### src/rtl/pipe_fetch_pkg.sv
// Shared types for the instruction prefetch queue: FSM states, the queue entry
// layout and the datapath widths.
package pipe_fetch_pkg;

  localparam int INST_W = 32;
  localparam int ADDR_W = 32;
  localparam logic [INST_W-1:0] NOP_INST = 32'h0000_0000;

  typedef enum logic [1:0] {
    IDLE    = 2'd0,
    WAIT    = 2'd1,
    DISCARD = 2'd2
  } fetch_state_t;

  typedef struct packed {
    logic [ADDR_W-1:0] pc;
    logic [ADDR_W-1:0] pc_plus_4;
    logic [INST_W-1:0] inst;
  } fetch_entry_t;

endpackage

### src/rtl/fetch_queue_fifo.sv
// Circular buffer of fetched entries with push, pop, flush and an occupancy count.
// Storage is not reset; only the pointers and the count are.
module fetch_queue_fifo
  import pipe_fetch_pkg::*;
#(
  parameter int DEPTH = 4
) (
  input  logic                     clock,
  input  logic                     resetn,
  input  logic                     push,
  input  fetch_entry_t             push_entry,
  input  logic                     pop,
  input  logic                     flush,
  output fetch_entry_t             head,
  output logic [$clog2(DEPTH):0]   count
);

  localparam int PW = $clog2(DEPTH);
  localparam int CW = PW + 1;

  fetch_entry_t      mem [DEPTH];
  logic [PW-1:0]     wr_ptr;
  logic [PW-1:0]     rd_ptr;

  // DEPTH is a power of two, so pointers wrap by natural overflow.
  always_ff @(posedge clock or negedge resetn) begin
    if (!resetn) begin
      wr_ptr <= '0;
      rd_ptr <= '0;
      count  <= '0;
    end else if (flush) begin
      wr_ptr <= '0;
      rd_ptr <= '0;
      count  <= '0;
    end else begin
      if (push) wr_ptr <= wr_ptr + 1'b1;
      if (pop)  rd_ptr <= rd_ptr + 1'b1;
      count <= count + CW'(push) - CW'(pop);
    end
  end

  always_ff @(posedge clock) begin
    if (push && !flush) mem[wr_ptr] <= push_entry;
  end

  assign head = mem[rd_ptr];

endmodule

### src/rtl/pipe_fetch_queue.sv
// Instruction prefetch queue: one-outstanding imem handshake, DEPTH-entry buffer,
// redirect flush. Optional same-cycle bypass via `define PIPE_FETCH_BYPASS_EN.
module pipe_fetch_queue
  import pipe_fetch_pkg::*;
#(
  parameter int                DEPTH    = 4,
  parameter logic [ADDR_W-1:0] RESET_PC = 32'h0000_0000
) (
  input  logic              clock,
  input  logic              resetn,
  input  logic              redirect,
  input  logic [ADDR_W-1:0] redirect_pc,
  input  logic              deq,
  output logic              out_valid,
  output logic [ADDR_W-1:0] out_pc,
  output logic [ADDR_W-1:0] out_pc_plus_4,
  output logic [INST_W-1:0] out_inst,
  output logic              imem_req,
  output logic [ADDR_W-1:0] imem_addr,
  input  logic              imem_ack,
  input  logic [INST_W-1:0] imem_rdata
);

  localparam int CW = $clog2(DEPTH) + 1;
  localparam logic [CW-1:0] DEPTH_C = CW'(DEPTH);

  fetch_state_t      state;
  logic [ADDR_W-1:0] fetch_pc;
  logic [ADDR_W-1:0] req_pc;
  logic [ADDR_W-1:0] fetch_pc_plus_4;
  logic [ADDR_W-1:0] redirect_pc_a;
  logic [CW-1:0]     q_count;
  logic [CW-1:0]     next_count;
  fetch_entry_t      q_head;
  fetch_entry_t      push_entry;
  logic              kept_ack;
  logic              deq_fire;
  logic              push;
  logic              pop;
  logic              q_empty;
  logic              bypass_hit;

  assign fetch_pc_plus_4 = fetch_pc + 32'd4;
  assign redirect_pc_a   = redirect_pc & ~32'h3;
  assign q_empty         = (q_count == '0);
  assign kept_ack        = (state == WAIT) & imem_ack & ~redirect;

`ifdef PIPE_FETCH_BYPASS_EN
  assign bypass_hit = q_empty & kept_ack;
`else
  assign bypass_hit = 1'b0;
`endif

  assign out_valid  = ~q_empty | bypass_hit;
  assign deq_fire   = deq & out_valid & ~redirect;
  // A bypassed word consumed in the same cycle never enters the buffer.
  assign push       = kept_ack & ~(bypass_hit & deq_fire);
  assign pop        = deq_fire & ~q_empty;
  assign next_count = q_count + CW'(kept_ack) - CW'(deq_fire);
  assign push_entry = '{pc: fetch_pc, pc_plus_4: fetch_pc_plus_4, inst: imem_rdata};

  fetch_queue_fifo #(.DEPTH(DEPTH)) u_fifo (
    .clock      (clock),
    .resetn     (resetn),
    .push       (push),
    .push_entry (push_entry),
    .pop        (pop),
    .flush      (redirect),
    .head       (q_head),
    .count      (q_count)
  );

  always_comb begin
    out_pc        = '0;
    out_pc_plus_4 = '0;
    out_inst      = NOP_INST;
    if (bypass_hit) begin
      out_pc        = fetch_pc;
      out_pc_plus_4 = fetch_pc_plus_4;
      out_inst      = imem_rdata;
    end else if (!q_empty) begin
      out_pc        = q_head.pc;
      out_pc_plus_4 = q_head.pc_plus_4;
      out_inst      = q_head.inst;
    end
  end

  assign imem_addr = req_pc;

  always_ff @(posedge clock or negedge resetn) begin
    if (!resetn) begin
      state    <= IDLE;
      imem_req <= 1'b0;
      req_pc   <= '0;
      fetch_pc <= RESET_PC & ~32'h3;
    end else if (redirect) begin
      fetch_pc <= redirect_pc_a;
      case (state)
        IDLE: begin
          state    <= WAIT;
          imem_req <= 1'b1;
          req_pc   <= redirect_pc_a;
        end
        WAIT: begin
          if (imem_ack) req_pc <= redirect_pc_a;
          else          state  <= DISCARD;
        end
        DISCARD: ;
        default: begin
          state    <= IDLE;
          imem_req <= 1'b0;
        end
      endcase
    end else begin
      case (state)
        IDLE: begin
          if (next_count < DEPTH_C) begin
            state    <= WAIT;
            imem_req <= 1'b1;
            req_pc   <= fetch_pc;
          end
        end
        WAIT: begin
          if (imem_ack) begin
            fetch_pc <= fetch_pc_plus_4;
            if (next_count < DEPTH_C) begin
              req_pc <= fetch_pc_plus_4;
            end else begin
              state    <= IDLE;
              imem_req <= 1'b0;
            end
          end
        end
        DISCARD: begin
          // The stale word is dropped; fetch_pc already holds the redirect target.
          if (imem_ack) begin
            state  <= WAIT;
            req_pc <= fetch_pc;
          end
        end
        default: begin
          state    <= IDLE;
          imem_req <= 1'b0;
        end
      endcase
    end
  end

endmodule

### config.mk
export PLATFORM = asap7
export DESIGN_NAME = pipe_fetch_queue
export DESIGN_NICKNAME = d
export VERILOG_FILES = /design/src/rtl/pipe_fetch_pkg.sv /design/src/rtl/fetch_queue_fifo.sv /design/src/rtl/pipe_fetch_queue.sv
export SDC_FILE = /design/constraint.sdc
export NUM_CORES = 1
export LEC_CHECK = 0
export ABC_AREA = 0
export ABC_CLOCK_PERIOD_IN_PS = 920
export CAP_MARGIN = 10
export CORE_MARGIN = 2
export CORE_UTILIZATION = 62
export CORNER = TC
export DETAILED_ROUTE_END_ITERATION = 8
export DONT_BUFFER_PORTS = 1
export PLACE_DENSITY = 0.91
export SYNTH_ARGS = -nofsm -noshare
export SYNTH_HDL_FRONTEND = slang
export SYNTH_SLANG_ARGS = --single-unit
### constraint.sdc
# times in ps, capacitances in fF
create_clock -name clock -period 920 [get_ports clock]
set_input_delay 46 -clock clock [delete_from_list [all_inputs] [get_ports clock]]
set_output_delay 46 -clock clock [all_outputs]
set_load 2 [all_outputs]
* Word-level counts from Yosys, hierarchy flattened
Memory sizes are Yosys's and may differ from the RTL's.
Index checks and enable logic that the tools add are counted.
** Cells by class
- Bitwise gates (word level) :: 7
- Eq/ne operators :: 14
- $lt $le $gt $ge :: 1
- Muxes and demuxes :: 35
- Reductions and logical operators :: 14
- Add/sub/neg operators :: 6
** Operators by type and width (number)
- $mux 32 :: 12
- $pmux 32 s3 :: 1
- $pmux 32 s2 :: 1
- $add 32x3->32 const B :: 1
- $mux 2 :: 10
- $ne 3x3->1 const B :: 5
- $pmux 2 s3 :: 2
- $reduce_and 6->1 :: 2
- $ne 2x2->1 const B :: 5
- $reduce_bool 2->1 :: 4
- $mux 1 :: 6
- $sub 3x1->3 :: 2
- $and 1x1->1 :: 5
- $reduce_and 5->1 :: 1
- $add 2x1->2 const B :: 2
- $add 3x1->3 :: 1
- $logic_not 3->1 :: 1
- $lt 3x3->1 const B :: 1
- $mux 3 :: 1
- $ne 3x1->1 const B :: 1
- $ne 3x2->1 const B :: 1
- $pmux 1 s3 :: 1
- $reduce_bool 3->1 :: 1
- $eq 2x1->1 const B :: 1
- 8 further kinds :: 9
** Storage, ports and cells
- Flip-flop bits (word level) :: 74
- Output and inout port bits :: 130
- Memories kept :: 1
- Bits of input ports :: 69
- Memory bits (writable) :: 384
** Memories
- u_fifo.mem :: words 4, bits a word 96, rd ports 1, clocked after memory_dff 0, wr ports 1, line fetch_queue_fifo.sv:21 : fetch_entry_t mem [DEPTH];

* Longest topological paths before layout
Gate-level depths: netlist of run 1.
- Depth in word-level cells :: 10
- Gate-level depth with buffers :: 9

* Modules after synthesis
Synthesis of run 1 repeated with hierarchy kept, for this count alone.
** Unflattened totals
- Cell total of the unflattened synthesis :: 2965
- Area, all modules :: 360.243 um^2
** By module, submodules not included
- fetch_queue_fifo :: sequential area each 114.628 um^2, cells each 2334, area an instance 283.260 um^2, instances 1
- pipe_fetch_queue :: sequential area each 24.261 um^2, cells each 631, area an instance 76.982 um^2, instances 1

* Worst setup path after synthesis of run 1
OpenSTA, ideal clock, no wires.
- Path type :: reg2reg
- From :: reg fetch_pc[5]
- To :: reg fetch_pc[31]
- Buffers on the path :: 2
- Path slack :: 556.2 ps
- Stages on the path, launching flop included :: 9
- Period minus slack after synthesis :: 363.8 ps
- Arrival :: 355.3 ps
- Cell sequence :: DFFASRHQNx1 > BUFx6f > OR5x1 > OR4x1 > BUFx3 > OR3x1 > NOR2x1 > XNOR2x2 > AO222x2
** Between the ends
- Cells in the longest elaborated chain, start to end :: 4
** RTL lines
- start: declaration :: line pipe_fetch_queue.sv:28 : logic [ADDR_W-1:0] fetch_pc;
- start signal: assignment :: line pipe_fetch_queue.sv:95 : fetch_pc <= RESET_PC & ~32'h3;
- start signal: assignment :: line pipe_fetch_queue.sv:97 : fetch_pc <= redirect_pc_a;
- start signal: assignment :: line pipe_fetch_queue.sv:125 : fetch_pc <= fetch_pc_plus_4;
- $add 32x3->32 :: line pipe_fetch_queue.sv:43 : assign fetch_pc_plus_4 = fetch_pc + 32'd4;
- $mux 32 :: line pipe_fetch_queue.sv:124 : if (imem_ack) begin
- $mux 32 :: line pipe_fetch_queue.sv:115 : case (state)
- $mux 32 :: line pipe_fetch_queue.sv:96 : end else if (redirect) begin
No other way between the ends. The select of a mux whose other input is x is not followed.
A chain may end at the register's enable or synchronous reset.

* Worst setup path in the final report of run 1
- From :: reg u_fifo.rd_ptr[1]
- To :: out out_pc[26]
** Between the ends
- Cells in the longest elaborated chain, start to end :: 2
** RTL lines
- start: declaration :: line fetch_queue_fifo.sv:23 : logic [PW-1:0] rd_ptr;
- start signal: assignment :: line fetch_queue_fifo.sv:37 : if (pop) rd_ptr <= rd_ptr + 1'b1;
- $mem_v2 4x96
- $mux 32 :: line pipe_fetch_queue.sv:81 : end else if (!q_empty) begin
- end: declaration :: line pipe_fetch_queue.sv:15 : output logic [ADDR_W-1:0] out_pc,
No other way between the ends.

==> results of run 1 <==
[synthesized netlist by cell type, drive strengths merged (3+ instances only)]
library cell,instances
AO22,3
DFFHQN,368
OA211,191
OR3,38
OR5,4
OA21,273
XNOR2,31
OR2,15
AND4,4
DFFASRHQN,71
OAI21,14
NAND2,336
AO21,272
INV,258
AO32,7
AO222,21
AOI21,22
BUF,212
OR4,11
AND3,18
XOR2,5
AOI22,5
NOR2,123
AND2,139
[cell usage in the layout (no fill, tap or decap), drive strengths merged, types with 11 or more instances in the layout]
| cell | n |
|---|---|
| OA211 | 191 |
| DFFHQN | 368 |
| OA21 | 273 |
| AOI21 | 22 |
| NOR2 | 123 |
| NAND2 | 336 |
| AND2 | 139 |
| DFFASRHQN | 71 |
| OR4 | 11 |
| XNOR2 | 31 |
| OAI21 | 14 |
| INV | 261 |
| OR2 | 15 |
| AO21 | 272 |
| BUF | 285 |
| TIEHI | 71 |
| AO222 | 21 |
| AND3 | 18 |
| OR3 | 38 |
[cells by family (layout without fill, tap and decap cells)]
kind of cell / after synthesis / count (layout) / share of synthesized area
other cells: 2 / 75 / 0.0002792
flops: 439 / 439 / 0.4284
simple gates: 692 / 692 / 0.1951
xor+xnor: 36 / 36 / 0.01847
buf+inv: 470 / 546 / 0.08609
compound gates: 815 / 815 / 0.2717
[routing by layer]
metal / wire (um) / GRT usage
M2: 2248 / 0.2683
M3: 3613 / 0.2520
M4: 1253 / 0.04288
M5: 204 / 0.02140
M6: 0 / 0
M7: 0 / 0
[per-stage QoR]
stage	cells	util
after global placement	2496	0.6200
after detailed placement	2496	0.6200
final	2767	0.6773
after floorplan	2527	-
after global routing	2767	0.6773
after CTS	2763	0.6753
[worst register-to-register path, delay by kind of cell (launching register included)]
| family | cells | stage delay (ps) |
|---|---|---|
| and+or+nand+nor | 3 | 188 |
| buffers and inverters | 5 | 266 |
| DFF | 1 | 96 |
| AOI/OAI and AO/OA | 1 | 27 |
[worst paths after layout]
kind | cells after the start | slack (ps) | start | to
min in group asynchronous | 4 | 9 | resetn | imem_addr[1]
max reg2reg | 9 | 336 | state[0] | u_fifo.mem[0][14]
min reg2reg | 1 | 54 | u_fifo.mem[1][71] | u_fifo.mem[1][71]
max | 5 | 302 | u_fifo.rd_ptr[1] | out_pc[26]
max in group asynchronous | 4 | 867 | resetn | fetch_pc[27]
min | 4 | 5 | redirect_pc[6] | fetch_pc[6]
[report_power, final]
group	total, mW	internal (mW)	switching, mW
combinational	0.886	0.471	0.415
clock	0.439	0.243	0.196
sequential	1.05	0.902	0.147
total	2.38	1.62	0.759
[area by class of cell]
| class | instances | area share |
|---|---|---|
| Clock buffer | 40 | 0.03154 |
| Clock inverter | 3 | 0.0007809 |
| Inverter | 258 | 0.03362 |
| Multi-Input combinational cell | 1543 | 0.4524 |
| Sequential cell | 439 | 0.3994 |
| Tap cell | 164 | 0.01423 |
| Tie cell | 75 | 0.009762 |
| Timing Repair Buffer | 245 | 0.05822 |
[what timing repair did]
action | in CTS | in global routing
hold endpoints to repair | 262 | 2
hold buffers | 224 | 2
setup buffers | 0 | 0
[state kept, by name (all words and copies together) (netlist names)]
signal         cells
u_fifo.mem       368
state              2
u_fifo.wr_ptr      2
u_fifo.rd_ptr      2
imem_addr         31
fetch_pc          30
u_fifo.count       3
imem_req           1
==> flow_summary.ini, run 1 <==
[status]
status = finished with violations
violations = slew limit

[route]
ant_nets = 0
drt_drc_violations_left = 0
dr.pass1.iters = 4
wl_per_cell_um = 2.645
viasPerCell = 8.185
wl_mm = 7.320
drtIter0Drc = 639
vias = 22650

[place]
gp_congestion = 0.5943
pre_cts_slack_ps = 373.9
placed_cell_area_um2 = 307.6
hpwl_mm = 4.430
portBuffers = 0

[clock_network]
cts.sinks = 439
cts-root-buf = BUFx8
clock_path_buffers = 3
clk_pin_slew_ps = 20
h-tree-depth = 1
cts-buffers-inserted = 24
tritoncts = done
clk_latency_ps = 99

[floorplanning]
dieArea_um2 = 701.2
io_pins = 199
rows = 82
core_um2 = 496.2
die-height_um = 26.48
start_util = 0.6315
die_w_um = 26.48

[yosys]
ys_warn_count = 1
ys_seq_elements = 439
synth.cell_area_um2 = 313.3
ys_types = 38
synthFlopType = DFFHQNx1
synth_top_area_share = 0.3425
yosysSeqAreaShare = 0.4284
postSynthAreaPerCell_um2 = 0.1277
syn_inst = 2454
async_reset_ff_frac = 0.1617
ys_top_cells_by_area = DFFHQNx1 34%, NAND2x1 9.4%, OA21x2 8.9%
yosys.area.top_type = DFFHQNx1

[sta]
hold_viol = 0
slew-limit-headroom = -0.09446
timing.hold.ws_ps = 5.085
finalSetupViolations = 0
min_period_ps = 617.8
fin_crit_sh = 0.6715
skew_ps = 12.66
worstMarginPinSlew_ps = 350.2
max_freq_ghz = 1.619
finalWorstSetupSlack_ps = 302.2
slew_viol_final = 48
rsz0062_at_grt = no
tns_ps = 0

[setup_path]
crit_family = flip-flops
path_cells = BUFx6f -> BUFx10 -> NAND2x1 -> OA211x2 -> OA21x2
crit_buf_inv = 2
crit_path_max_incr_delay_ps = 128
critPathLaunchType = flip-flop
path_max_fanout = 196
cp_slowest_cell = DFFASRHQNx1
cp-end-kind = output pin
path_class = flip-flop to output pin
cp.arrival_ps = 572
cp.required_ps = 874

[finish]
antenna_cells = 0
n_fill_cell = 2095
multi_input_area_um2 = 152.0
regArea_um2 = 134.2
final_layout_size_suffix_gt1_frac = 0.3723
syn_to_final_growth_pct = 7.254
stdcell_area_um2 = 336.1
num-nets-final = 2655

[grt]
grt_util_all_layers = 0.1204
overflow = 0
grt_max_degree = 197
grt_pass1_wl_mm = 11.07
grt_pass1_vias = 20440

[power_and_ir_drop]
total_power_mw = 2.375
power_leakage_nw = 293.2
ir_drop_v = 0.002967
power_density_nw_per_um2 = 7068

[hold_path]
worstHoldPathType = input port to flip-flop

[job]
maxCapViolCount = 0
(Power assumes the default switching activity.)
==> run 2: changes to the inputs <==
--- a/config.mk
+++ b/config.mk
@@ -5,15 +5,15 @@
 export SDC_FILE = /design/constraint.sdc
 export NUM_CORES = 1
 export LEC_CHECK = 0
-export ABC_AREA = 0
-export ABC_CLOCK_PERIOD_IN_PS = 920
+export ABC_AREA = 1
+export ABC_CLOCK_PERIOD_IN_PS = 530
 export CAP_MARGIN = 10
 export CORE_MARGIN = 2
-export CORE_UTILIZATION = 62
+export CORE_UTILIZATION = 57
 export CORNER = TC
 export DETAILED_ROUTE_END_ITERATION = 8
 export DONT_BUFFER_PORTS = 1
-export PLACE_DENSITY = 0.91
+export PLACE_DENSITY = 0.89
 export SYNTH_ARGS = -nofsm -noshare
 export SYNTH_HDL_FRONTEND = slang
 export SYNTH_SLANG_ARGS = --single-unit
==> constraint.sdc (replaced) <==
# times in ps, capacitances in fF
create_clock -name clock -period 530 [get_ports clock]
set_input_delay 26.5 -clock clock [delete_from_list [all_inputs] [get_ports clock]]
set_output_delay 26.5 -clock clock [all_outputs]
set_load 2 [all_outputs]
==> flow_summary.ini, run 2 <==
[sta]
finalSetupViolations = 0
skew_ps = 10.46
min_period_ps = 495.5
worstMarginPinSlew_ps = 292.8
max_freq_ghz = 2.018
fin_crit_sh = 0.9349
rsz0062_at_grt = no
slew_viol_final = 0
tns_ps = 0
slew-limit-headroom = 0.08495
hold_viol = 0

[status]
status = finished, final reports clean

[finish]
largest_reg_flops = 368
n_fill_cell = 2125
multi_input_area_um2 = 151.2
num-nets-final = 2683
final_cell_mix = 728 x AO21x1, 368 x DFFHQNx1, 363 x NOR2x1
final_layout_size_suffix_gt1_frac = 0.2211
final_common_cell = AO21x1
syn_to_final_growth_pct = 11.70
regArea_um2 = 134.2
antenna_cells = 0
stdcell_area_um2 = 340.3
top_register = u_fifo.mem

[hold_path]
hold_end = fetch_pc[8]
worstHoldPathType = input port to flip-flop
whs_path_depth = 5
hold_start = redirect_pc[8]

[clock_network]
h-tree-depth = 1
cts-root-buf = BUFx8
tritoncts = done
cts-buffers-inserted = 24
clk_pin_slew_ps = 21
cts.sinks = 439
cts_setup_buffers = 0
clock_path_buffers = 3
clk_latency_ps = 96

[power_and_ir_drop]
ir_drop_v = 0.005877
switching_power_mw = 1.609
power_leakage_nw = 283.6
pwr-share-comb = 0.413
p_clk_frac = 0.174
total_power_mw = 4.490
power_switching_share = 0.3584
p_int_mw = 2.881
pwr-share-seq = 0.414
power_density_nw_per_um2 = 13200

[place]
placed_cell_area_um2 = 302.8
hpwl_mm = 4.314
gp_congestion = 0.6092
portBuffers = 0

[job]
maxCapViolCount = 0

[route]
dr.pass1.iters = 6
ant_nets = 0
drtIter0Drc = 687
wl_mm = 7.138
drt_drc_violations_left = 0
vias = 22400
wl_per_cell_um = 2.547
viasPerCell = 7.994

[yosys]
ys_top_cells_by_area = DFFHQNx1 35%, AO21x1 21%, NOR2x1 10%
syn_inst = 2317
ys_seq_elements = 439
synth_most_common_cell = AO21x1
synth_common_cells = 728 x AO21x1, 368 x DFFHQNx1, 363 x NOR2x1
ys_types = 35
ys_warn_count = 1
yosysSeqAreaShare = 0.4406
synth.cell_area_um2 = 304.6
yosys.area.top_type = DFFHQNx1
async_reset_ff_frac = 0.1617
synth_top_area_share = 0.3523
synthFlopType = DFFHQNx1
postSynthAreaPerCell_um2 = 0.1315

[grt]
grt_util_all_layers = 0.1128
grt_pass1_vias = 20480
grt_pass1_wl_mm = 10.98
overflow = 0
grt_max_degree = 187

[floorplanning]
dieArea_um2 = 735.3
die_w_um = 27.12
core_um2 = 529.2
rows = 85
die-height_um = 27.12
io_pins = 199
start_util = 0.5756

[setup_path]
path_class = flip-flop to flip-flop
r2r_start = state[1]
rrSetupSlack_ps = 35
path_max_fanout = 82
cp.required_ps = 607
cp-end-kind = flip-flop
cp.arrival_ps = 573
r2r-end = u_fifo.mem[2][31]
r2r.worst_path.cells = 9
critPathLaunchType = flip-flop
==> run 2: cell count changes in the layout (fill, tap and decap cells not counted), sizes merged, moves of 64 or more <==
cell | before | now
AOI21 | 22 | 157
NAND2 | 336 | 54
NOR2 | 123 | 366
OA21 | 273 | 38
OA211 | 191 | 1
AO21 | 272 | 728
BUF | 285 | 418
INV | 261 | 106
OAI21 | 14 | 86
AND2 | 139 | 75
==> run 2: through the flow <==
stage / util / setup WS [ps] / std cells / hold slack (ps)
2_1_floorplan: - / 161.9 / 2390 / 5.337
3_3_place_gp: 0.5723 / 67.68 / 2405 / 7.322
3_5_place_dp: 0.5723 / 64.63 / 2405 / 7.236
4_1_cts: 0.6428 / 48.80 / 2801 / 0.2320
5_1_grt: 0.6430 / 23.51 / 2802 / 1.214
6_report: 0.6430 / 34.52 / 2802 / 4.746
==> run 2: cell type report <==
| cell class | count | area share |
|---|---|---|
| well taps | 170 | 0.01457 |
| flip-flops and latches | 439 | 0.3945 |
| inverters | 97 | 0.01320 |
| repair buffers | 384 | 0.09003 |
| multi-input cells | 1593 | 0.4444 |
| clock inverters | 10 | 0.003257 |
| clock buffers | 34 | 0.03047 |
| tie cells | 75 | 0.009641 |
==> run 2: power groups by stage <==
stage | sequential, mW | combinational, mW | clock [mW]
after detailed placement | 1.88 | 1.68 | 0
after floorplan | 1.85 | 1.56 | 0
after CTS | 1.85 | 1.83 | 0.781
after global placement | 1.87 | 1.66 | 0
after global routing | 1.87 | 1.93 | 0.811
final | 1.86 | 1.85 | 0.780
==> run 2: how the worst max path moves through the flow <==
stage                                   end  cells past startpoint  slack (ps)      from
after floorplan                imem_addr[2]                     11         162  state[1]
after global placement         imem_addr[1]                     12          68  state[1]
after detailed placement       imem_addr[1]                     12          65  state[1]
after CTS                      imem_addr[8]                     13          49  state[1]
after global routing          imem_addr[10]                     13          24  state[1]
final                     u_fifo.mem[2][31]                      9          35  state[1]
==> run 2: routing by layer <==
metal	wire length, um	up-vias	global-route usage
M1	-	8325	-
M2	2304	11910	0.2550
M3	3520	1973	0.2346
M4	1122	187	0.04006
M5	183	2	0.01719
M6	8	0	0.00008356
M7	0	-	0.0001520
==> run 2: cell families after synthesis <==
family                 after synthesis  synth area share
AND/OR/NAND/NOR                    548            0.1636
XOR/XNOR                            16          0.008424
AO/OA/AOI/OAI                     1029            0.3243
buffers and inverters              283           0.06270
other                                2         0.0002872
flip-flops                         439            0.4406
==> run 2: repair_timing <==
| action | CTS | global route |
|---|---|---|
| hold buffers | 352 | 1 |
| endpoints found under the setup margin | 0 | 0 |
| hold endpoints to repair | 267 | 1 |
==> run 2: worst max-delay path, cell delays in order, from the launching register on <==
cell,delay [ps]
DFFASRHQNx1,87
INVx3,40
NOR2x2,21
NAND2x2,48
NOR2x1,40
AND2x2,58
BUFx24,49
NOR2x1,28
AO21x1,22
BUFx2,19
==> run 3: changes to the inputs <==
--- a/config.mk
+++ b/config.mk
@@ -9,11 +9,11 @@
 export ABC_CLOCK_PERIOD_IN_PS = 530
 export CAP_MARGIN = 10
 export CORE_MARGIN = 2
-export CORE_UTILIZATION = 57
+export CORE_UTILIZATION = 30
 export CORNER = TC
 export DETAILED_ROUTE_END_ITERATION = 8
 export DONT_BUFFER_PORTS = 1
-export PLACE_DENSITY = 0.89
+export PLACE_DENSITY_LB_ADDON = 0.2
 export SYNTH_ARGS = -nofsm -noshare
 export SYNTH_HDL_FRONTEND = slang
 export SYNTH_SLANG_ARGS = --single-unit
==> flow_summary.ini, run 3 (synthesis gave the netlist of run 2 again) <==
[sta]
max_freq_ghz = 1.989
hold_viol = 0
tns_ps = 0
rsz0062_at_grt = no
slew-limit-headroom = 0.004396
slew_viol_final = 0
min_period_ps = 502.8
fin_crit_sh = 0.9487
worstMarginPinSlew_ps = 318.6
finalWorstSetupSlack_ps = 27.19
finalSetupViolations = 0
skew_ps = 10.31

[place]
pre_cts_slack_ps = 62.24
gp_congestion = 0.5351
portBuffers = 0
hpwl_mm = 5.053
placed_cell_area_um2 = 306.9
place_inst = 2536

[grt]
overflow = 0
grtUsagem3 = 0.1484
m4_usage = 0.02183
grt_use_m2 = 0.1743
grt_pass1_wl_mm = 11.97
grt_util_all_layers = 0.07278
grt_max_degree = 187
grt_pass1_vias = 20670
grt-busiest-layer = M2

[finish]
syn_to_final_growth_pct = 15.35
stdcell_area_um2 = 351.3
final_cell_mix = 728 x AO21x1, 430 x BUFx2, 368 x DFFHQNx1
layoutNonFillerInstCount = 3019
top_register = u_fifo.mem
final_common_cell = AO21x1
antenna_cells = 0
num-nets-final = 2774
n_fill_cell = 4650
largest_reg_flops = 368
post-route-util = 0.3497
final_layout_size_suffix_gt1_frac = 0.2480

[route]
vias = 22220
ant_nets = 0
drt_drc_violations_left = 0
dr.pass1.iters = 4
wl_per_cell_um = 2.654
wl_mm = 8.013
dr_wl_m4_um = 750
wl_m3_mm = 3.787
viasPerCell = 7.359
drt-m2-wl_mm = 3.322
drtIter0Drc = 368

[floorplanning]
rows = 117
start_util = 0.3032
die_w_um = 35.86
die-height_um = 35.86
core_um2 = 1005
io_pins = 199
dieArea_um2 = 1286

[clock_network]
cts-root-buf = BUFx8
h-tree-depth = 1
tritoncts = done
clk_pin_slew_ps = 18
cts-buffers-inserted = 27
cts.sinks = 439
clk_latency_ps = 101
clock_path_buffers = 3

[hold_path]
hold_start = redirect_pc[16]
worstHoldPathType = input port to flip-flop

[power_and_ir_drop]
ir_drop_v = 0.004840
power_leakage_nw = 292.4
power_density_nw_per_um2 = 12950

[job]
maxCapViolCount = 0

[setup_path]
path_max_fanout = 91
critPathLaunch = state[0]
cp.required_ps = 621
r2r_start = state[0]
cp-end-kind = flip-flop
cp.arrival_ps = 594
critPathLaunchType = flip-flop
path_class = flip-flop to flip-flop

[status]
status = finished, final reports clean
==> run 3: cell types whose count changed in the layout (fill, tap and decap cells not counted), sizes merged <==
cell	before	now
BUF	418	511
INV	106	107
==> run 3: where the power goes <==
group	switching (mW)	total, mW	internal, mW
sequential	0.240	1.85	1.61
clock	0.376	0.822	0.446
combinational	1.01	1.88	0.870
total	1.63	4.55	2.92
==> run 3: per-layer routing <==
layer	share of wire	vias up
M6	0	0
M2	0.41	12490
M4	0.094	117
M7	0	-
M5	0.019	0
M3	0.47	1097
M1	-	8510
==> run 3: what timing repair did <==
item / in CTS / in global routing
hold buffers: 429 / 0
setup endpoints to repair: 0 / 10
setup buffers: 0 / 2
hold endpoints to repair: 267 / 0
==> run 3: path summary, 6_finish.rpt <==
path                                          end  slack (ps)  cells after the start
worst max-delay path            u_fifo.mem[1][21]          27                      9
worst min-delay path                imem_addr[16]           7                      6
worst max register to register  u_fifo.mem[1][21]          27                      9
worst min register to register  u_fifo.mem[0][66]          52                      1
max in group asynchronous            fetch_pc[19]         460                      6
min in group asynchronous           imem_addr[22]          16                      6
==> run 3: worst max-delay path, stage by stage, from the launching register on <==
cell and delay [ps]:
DFFASRHQNx1 88, NOR2x2 41, NAND2x2 21, BUFx3 41
INVx1 26, AND3x1 48, BUFx24 40, NOR2x1 36
AO21x1 30, BUFx2 21
==> run 3: area by class of cell <==
cell class,count,area (um^2),area share
clock buffer,39,10.89,0.03100
clock inverter,11,1.268,0.003610
inverter,97,4.491,0.01278
multi-input combinational,1593,151.2,0.4303
sequential,439,134.2,0.3820
tap,293,8.544,0.02432
tie,75,3.281,0.009337
timing repair buffer,472,37.46,0.1066
==> run 3: stage by stage <==
step	hold WS [ps]	total power [mW]
6_report	7.335	4.551
5_1_grt	1.056	4.727
4_1_cts	1.030	4.582
3_5_place_dp	7.445	3.613
3_3_place_gp	7.515	3.592
2_1_floorplan	5.337	3.409
